$ cat config.mk
export PLATFORM = ihp-sg13g2
export DESIGN_NAME = axis_checksum_append
export DESIGN_NICKNAME = d
export VERILOG_FILES = /design/src/rtl/axis_pkg.sv /design/src/rtl/axis_out_reg.sv /design/src/rtl/axis_checksum_append.sv
export SDC_FILE = /design/constraint.sdc
export NUM_CORES = 1
export LEC_CHECK = 0
export ABC_AREA = 1
export BUFFER_PORTS_ARGS = -buffer_cell sg13g2_buf_4
export CAP_MARGIN = 40
export CORE_AREA = 30 30 93 96
export DETAILED_ROUTE_END_ITERATION = 16
export DIE_AREA = 0 0 123 126
export GPL_TIMING_DRIVEN = 1
export MAX_ROUTING_LAYER = Metal4
export PLACE_DENSITY_LB_ADDON = 0.3
export SYNTH_ARGS = -nofsm -noshare
export SYNTH_HDL_FRONTEND = slang
export SYNTH_SLANG_ARGS = --single-unit
export TNS_END_PERCENT = 50
$ cat constraint.sdc
create_clock -name axis_clk -period 2.92 [get_ports axis_clk]
set_input_delay 0.438 -clock axis_clk [delete_from_list [all_inputs] [get_ports axis_clk]]
set_output_delay 0.438 -clock axis_clk [all_outputs]
set_load 0.01 [all_outputs]
$ cat src/rtl/axis_pkg.sv
// Shared AXI-Stream definitions: checksum FSM state encoding, default width
// and the valid/ready handshake helper.
package axis_pkg;

    typedef enum logic {
        ST_PASS = 1'b0,
        ST_CSUM = 1'b1
    } csum_state_e;

    localparam int CSUM_W_DEFAULT = 8;

    function automatic logic fire(input logic valid, input logic ready);
        return valid & ready;
    endfunction

endpackage

$ cat src/rtl/axis_out_reg.sv
// Single-entry AXI-Stream output register. It takes a new beat whenever it is
// free (empty, or its current beat is leaving) and holds its payload while stalled.
module axis_out_reg #(
    parameter int W = 8
) (
    input  logic         clk_i,
    input  logic         rst_ni,
    input  logic         load_i,
    input  logic [W-1:0] data_i,
    input  logic         keep_i,
    input  logic         last_i,
    input  logic         ready_i,
    output logic         free_o,
    output logic         valid_o,
    output logic [W-1:0] data_o,
    output logic         keep_o,
    output logic         last_o
);

    logic         valid_q;
    logic [W-1:0] data_q;
    logic         keep_q;
    logic         last_q;

    assign free_o = !valid_q || ready_i;

    always_ff @(posedge clk_i or negedge rst_ni) begin
        if (!rst_ni) begin
            valid_q <= 1'b0;
            data_q  <= '0;
            keep_q  <= 1'b0;
            last_q  <= 1'b0;
        end else if (free_o) begin
            valid_q <= load_i;
            if (load_i) begin
                data_q <= data_i;
                keep_q <= keep_i;
                last_q <= last_i;
            end
        end
    end

    assign valid_o = valid_q;
    assign data_o  = data_q;
    assign keep_o  = keep_q;
    assign last_o  = last_q;

endmodule

$ cat src/rtl/axis_checksum_append.sv
// Forwards every input beat unchanged and appends a two's-complement checksum beat
// after each packet. Define AXIS_CSUM_PKT_CNT_EN to add the pkt_count output.
module axis_checksum_append
    import axis_pkg::*;
#(
    parameter int data_bits = CSUM_W_DEFAULT
) (
    input  logic                 axis_clk,
    input  logic                 axis_resetn,
    input  logic [data_bits-1:0] s_axis_tdata,
    input  logic                 s_axis_tkeep,
    input  logic                 s_axis_tlast,
    input  logic                 s_axis_tvalid,
    output logic                 s_axis_tready,
    output logic [data_bits-1:0] m_axis_tdata,
    output logic                 m_axis_tkeep,
    output logic                 m_axis_tlast,
    output logic                 m_axis_tvalid,
`ifdef AXIS_CSUM_PKT_CNT_EN
    output logic [15:0]          pkt_count,
`endif
    input  logic                 m_axis_tready
);

    localparam int CSUM_W = data_bits;

    csum_state_e       state_q, state_d;
    logic [CSUM_W-1:0] acc_q, acc_d;
    logic [CSUM_W-1:0] sum;
    logic              out_free;
    logic              in_fire;
    logic              ld;
    logic [CSUM_W-1:0] ld_data;
    logic              ld_keep;
    logic              ld_last;

    // Combinational from m_axis_tready: no skid buffer behind the output register.
    assign s_axis_tready = (state_q == ST_PASS) && out_free && axis_resetn;
    assign in_fire       = fire(s_axis_tvalid, s_axis_tready);
    assign sum           = s_axis_tkeep ? acc_q + s_axis_tdata : acc_q;

    always_ff @(posedge axis_clk or negedge axis_resetn) begin
        if (!axis_resetn) begin
            state_q <= ST_PASS;
            acc_q   <= '0;
        end else begin
            state_q <= state_d;
            acc_q   <= acc_d;
        end
    end

    always_comb begin
        state_d = state_q;
        acc_d   = acc_q;
        ld      = 1'b0;
        ld_data = s_axis_tdata;
        ld_keep = s_axis_tkeep;
        ld_last = 1'b0;
        case (state_q)
            ST_PASS: begin
                if (in_fire) begin
                    ld    = 1'b1;
                    acc_d = sum;
                    if (s_axis_tlast) state_d = ST_CSUM;
                end
            end
            ST_CSUM: begin
                if (out_free) begin
                    ld      = 1'b1;
                    ld_data = ~acc_q + CSUM_W'(1);
                    ld_keep = 1'b1;
                    ld_last = 1'b1;
                    acc_d   = '0;
                    state_d = ST_PASS;
                end
            end
        endcase
    end

    axis_out_reg #(.W(CSUM_W)) u_out_reg (
        .clk_i   (axis_clk),
        .rst_ni  (axis_resetn),
        .load_i  (ld),
        .data_i  (ld_data),
        .keep_i  (ld_keep),
        .last_i  (ld_last),
        .ready_i (m_axis_tready),
        .free_o  (out_free),
        .valid_o (m_axis_tvalid),
        .data_o  (m_axis_tdata),
        .keep_o  (m_axis_tkeep),
        .last_o  (m_axis_tlast)
    );

`ifdef AXIS_CSUM_PKT_CNT_EN
    logic [15:0] pkt_count_q;

    always_ff @(posedge axis_clk or negedge axis_resetn) begin
        if (!axis_resetn) begin
            pkt_count_q <= '0;
        end else if (fire(m_axis_tvalid, m_axis_tready) && m_axis_tlast) begin
            pkt_count_q <= pkt_count_q + 16'd1;
        end
    end

    assign pkt_count = pkt_count_q;
`endif

endmodule

Word-level counts from Yosys, hierarchy flattened
Cells that the tools add are included.

Word-level logic and storage cells: 34. Output and inout bits: 12. Register bits after elaboration: 20.

Reductions and logical operators: 6. Equal/unequal tests: 3. Mux-type cells: 14. Add/subtract/negate cells: 2. Bitwise logic cells: 3.

Operator list (count): $mux W8 (4); $pmux W8 S2 (1); $add A8 B1 Y8 const B (1); $add A8 B8 Y8 (1); $not A8 Y8 (1); $mux W1 (7); $ne A2 B2 Y1 const B (2); $pmux W1 S2 (2); $reduce_and A3 Y1 (1); $logic_and A1 B1 Y1 (2); $ne A2 B1 Y1 const B (1); $reduce_and A2 Y1 (1); $and A1 B1 Y1 (1); $logic_not A1 Y1 (1); $logic_or A1 B1 Y1 (1); $not A1 Y1 (1).

Depth between registers and ports, before layout
Depth after elaboration: 8. Depth in mapped cells: 15. Gate-level depth less buffers: 15.

Modules after synthesis
Synthesis repeated with hierarchy kept, for this count alone.

Cells, all modules: 174. Area, all modules: 2371.4 um2.

Modules (own cells, without submodules): axis_checksum_append (cells an instance 126, times used 1, area an instance 1435.2 um2); axis_out_reg (cells an instance 48, times used 1, area an instance 936.2 um2).

Least setup slack after synthesis
OpenSTA, ideal clock, no wires.

Path type: input to register. Start point: input port m_axis_tready. End point: register acc_q[5]. Arrival time: 1.219 ns. Setup slack: 1.574 ns. Library setup time: 0.127 ns. Stages on the path: 8. Cells stage by stage: nand2b_2 and3_2 nand2_2 nand2_2 o21ai_1 nor2_2 nand2_1 o21ai_1.

Longest elaborated chain between the ends: 6. Elaborated cells between the ends (all ways): 7. Those cells by class: eq/ne: 2; bitwise: 1; reduce/logical: 4.

Ends and longest elaborated chain: start, declared (line axis_checksum_append.sv:22) `input logic m_axis_tready`; $logic_or A1 B1 Y1 (line axis_out_reg.sv:25) `assign free_o = !valid_q || ready_i;`; $logic_and A1 B1 Y1 (2 in a row) (line axis_checksum_append.sv:38) `assign s_axis_tready = (state_q == ST_PASS) && out_free && axis_resetn;`; named net s_axis_tready (line axis_checksum_append.sv:14) `output logic s_axis_tready,`; $and A1 B1 Y1 (line axis_pkg.sv:13) `return valid & ready;`; $ne A2 B2 Y1 (no source line); $reduce_and A3 Y1 (no source line); end signal, assigned (line axis_checksum_append.sv:45) `acc_q <= '0;`; end signal, assigned (line axis_checksum_append.sv:48) `acc_q <= acc_d;`; end, declared (line axis_checksum_append.sv:28) `logic [CSUM_W-1:0] acc_q, acc_d;`.

The timed path passes the listed nets, and every way through them passes these cells. A chain may end at the register's enable or synchronous reset.

Worst setup path in the final report
Start point: register state_q. End point: register acc_q[5].

Longest elaborated chain between the ends: 6. Elaborated cells between the ends (all ways): 9. Those cells by class: eq/ne: 3; mux: 1; bitwise: 2; reduce/logical: 3.

Ends and longest elaborated chain: start, declared (line axis_checksum_append.sv:27) `csum_state_e state_q, state_d;`; start signal, assigned (line axis_checksum_append.sv:47) `state_q <= state_d;`; $not A1 Y1; $logic_and A1 B1 Y1 (2 in a row) (line axis_checksum_append.sv:38); $and A1 B1 Y1 (line axis_pkg.sv:13); $ne A2 B2 Y1 (no source line); $reduce_and A3 Y1 (no source line).

Several ways; a longest one is shown, not always the timed one.

==> results.json <==
{
  "slew_headroom_pct": 84.99,
  "clk_pin_slew_worst_paths_ns": 0.06,
  "maxCapViolCount": 0,
  "crit_fanout": 8,
  "syn_nets": 165,
  "synth_ff_type": "dfrbpq_1",
  "r2r_cells": 9,
  "cts_hold_buf": 0,
  "core.rowCount": 17,
  "taps": 0,
  "synth_simple_gate_area_share_pct": 26.88,
  "place_hpwl_um": 3334,
  "min-delay-start": "u_out_reg.data_o[6]",
  "setup_viol": 0,
  "start_util_pct": 52.53,
  "netlist_instances": 151,
  "insertedDiodeCount": 0,
  "fin_crit_ns": 1.406,
  "syn_to_final_growth_pct": 20.76,
  "r2r_slack_ns": 1.51,
  "cts_root_buf": "buf_2",
  "fp.dieH_um": 126,
  "wl_per_cell_um": 22.38,
  "synth-seq-cells": 20,
  "place_area_um2": 2498,
  "cts.sinks": 20,
  "ys_warn_count": 1,
  "cts_buffers": 5,
  "cts_setup_buffers": 0,
  "hold_class": "flop to flop",
  "avgSynthCellArea_um2": 13.95,
  "drv_fanout": 0,
  "drtIter0Drc": 78,
  "synthesis.area_um2": 2107,
  "ir_drop_v": 0.003186,
  "io_buffers": 25,
  "fmax_ghz": 0.7111,
  "critPathLaunch": "state_q",
  "first_global_vias": 1040,
  "worstSetupEndpointType": "flop",
  "muxShareOfSynthArea_pct": 0,
  "outcome": "completed",
  "htreeDepth": 2,
  "ios": 26,
  "crit_path_top_delay_cell": "o21ai_1",
  "max_stage_delay_ns": 0.21,
  "crit_path_end": "acc_q[5]",
  "p_per_area_nw_per_um2": 370.1,
  "synth_comb_area_leader": "simple AND/OR/NAND/NOR gates",
  "cts-resized-gates": 0,
  "cp.required_ns": 2.98,
  "vias_per_cell": 5.708,
  "timing.rr.end": "acc_q[5]",
  "maxSlewViolCount": 0,
  "first_pass_iters": 4,
  "fin_tns_setup_ns": 0,
  "grt_max_degree": 9,
  "nNetsFinal": 201,
  "drc_errors": 0,
  "cp-start-kind": "flop",
  "grt_overflow": 0,
  "antenna_found_initial": 0,
  "worst_pin_slew_ns": 0.3764,
  "rsz0062_at_grt": "no",
  "cp.arrival_ns": 1.47,
  "fp.dieW_um": 123,
  "synthDistinctLibCells": 20,
  "fin_skew_ns": 0.004661,
  "yosysSeqAreaShare_pct": 46.52,
  "fillCellCount": 214,
  "gp_congestion": 0.6062,
  "wl_um": 4141,
  "cts_tree": "done",
  "hold_viol": 0,
  "worstSetupPathType": "flop to flop",
  "core-area_um2": 4010,
  "r2r-start": "state_q",
  "fin_crit_sh_pct": 48.16,
  "crit_path_cell_trace": "buf_1 -> inv_4 -> and3_2 -> nand2_2 -> nand2_2 -> o21ai_1 -> nor2_2 -> nand2_1 -> o21ai_1",
  "max-clock-path-buffers": 2,
  "synth_compound_area_share_pct": 14.63,
  "synthXorXnorAreaFrac_pct": 5.513,
  "insertion_delay_ns": 0.19,
  "ant_nets": 0,
  "grt_pass1_wl_um": 6609,
  "leakagePower_nw": 106.7,
  "design_area_um2": 2544,
  "die-area_um2": 15500,
  "gr-usage-all-layers_pct": 5.262,
  "route.vias.total": 1056,
  "drive_above_1_share_pct": 23.78
}
worst max-delay path, delay by kind of cell, from the launching register on:
| family | cells | cell delay [ns] |
|---|---|---|
| AOI/OAI and AO/OA | 2 | 0.30 |
| DFF | 1 | 0.19 |
| and+or+nand+nor | 5 | 0.59 |
| buffers and inverters | 2 | 0.22 |
final cells by class:
class	instances	area [um2]	area share, %
Multi-Input combinational cell	108	990.7	38.94
Sequential cell	20	979.8	38.52
Timing Repair Buffer	31	406.4	15.98
Inverter	21	121.6	4.779
Clock buffer	5	45.36	1.783
kinds of logic (layout without fill, tap and decap cells):
group           count (synthesis)  after routing
buf+inv                        23             57
xor+xnor                        8              8
flops                          20             20
simple gates                   69             69
compound gates                 31             31
state kept, by name, summed over array words and instances, names as in the netlist:
name,flops
u_out_reg.valid_o,1
state_q,1
u_out_reg.keep_o,1
u_out_reg.data_o,8
u_out_reg.last_o,1
acc_q,8
Yosys cell counts (2+ instances only):
library cell	count	share of area [%]
nand3_1	10	4.3
dfrbpq_1	20	47
o21ai_1	13	5.6
nor2_1	12	4.1
a21oi_1	8	3.4
inv_1	19	4.9
xnor2_1	3	2.1
a21o_1	3	1.8
buf_1	2	0.69
nand2_2	7	3.6
a22oi_1	6	3.1
nor2_2	2	1.0
xor2_1	5	3.4
nand2_1	35	12
layout by cell type (no fill, tap or decap), drive strengths merged, types with 3 or more instances in the layout:
cell,count
a21o,3
a21oi,9
a22oi,6
buf,36
dfrbpq,20
inv,21
nand2,42
nand3,10
nor2,14
o21ai,13
xnor2,3
xor2,5
worst min-delay path by stage:
stage                          endpoint  slack (ns)  depth (start not counted)
finish              u_out_reg.data_o[6]        0.31                          2
global route           u_out_reg.keep_o        0.33                          1
CTS                 u_out_reg.data_o[6]        0.31                          2
detailed placement  u_out_reg.data_o[6]        0.29                          2
global placement    u_out_reg.data_o[7]        0.28                          2
floorplan           u_out_reg.data_o[6]        0.29                          2
where the power goes:
part           switching [mW]  internal (mW)
clock network          0.0595         0.0342
logic                   0.160          0.142
registers              0.0530          0.493
total                   0.272          0.669
per-layer routing:
layer   routed length (um)  up-vias  GRT usage, %
Metal5                   0        -             -
Metal4                  98        0             0
Metal3                1679       24         5.808
Metal2                2363      464         9.800
Metal1                   -      568             -
through the flow:
stage	util, %	hold WS, ns	worst slack, ns	power, mW	instances
5_1_grt	63.44	0.3318	1.349	0.9998	185
3_3_place_gp	62.31	0.2815	1.305	0.8473	180
3_5_place_dp	62.31	0.2929	1.321	0.8550	180
6_report	63.44	0.3072	1.514	0.9415	185
2_1_floorplan	-	0.2941	1.574	0.7403	151
4_1_cts	63.44	0.3118	1.506	0.9487	185
(Power assumes the default switching activity.)
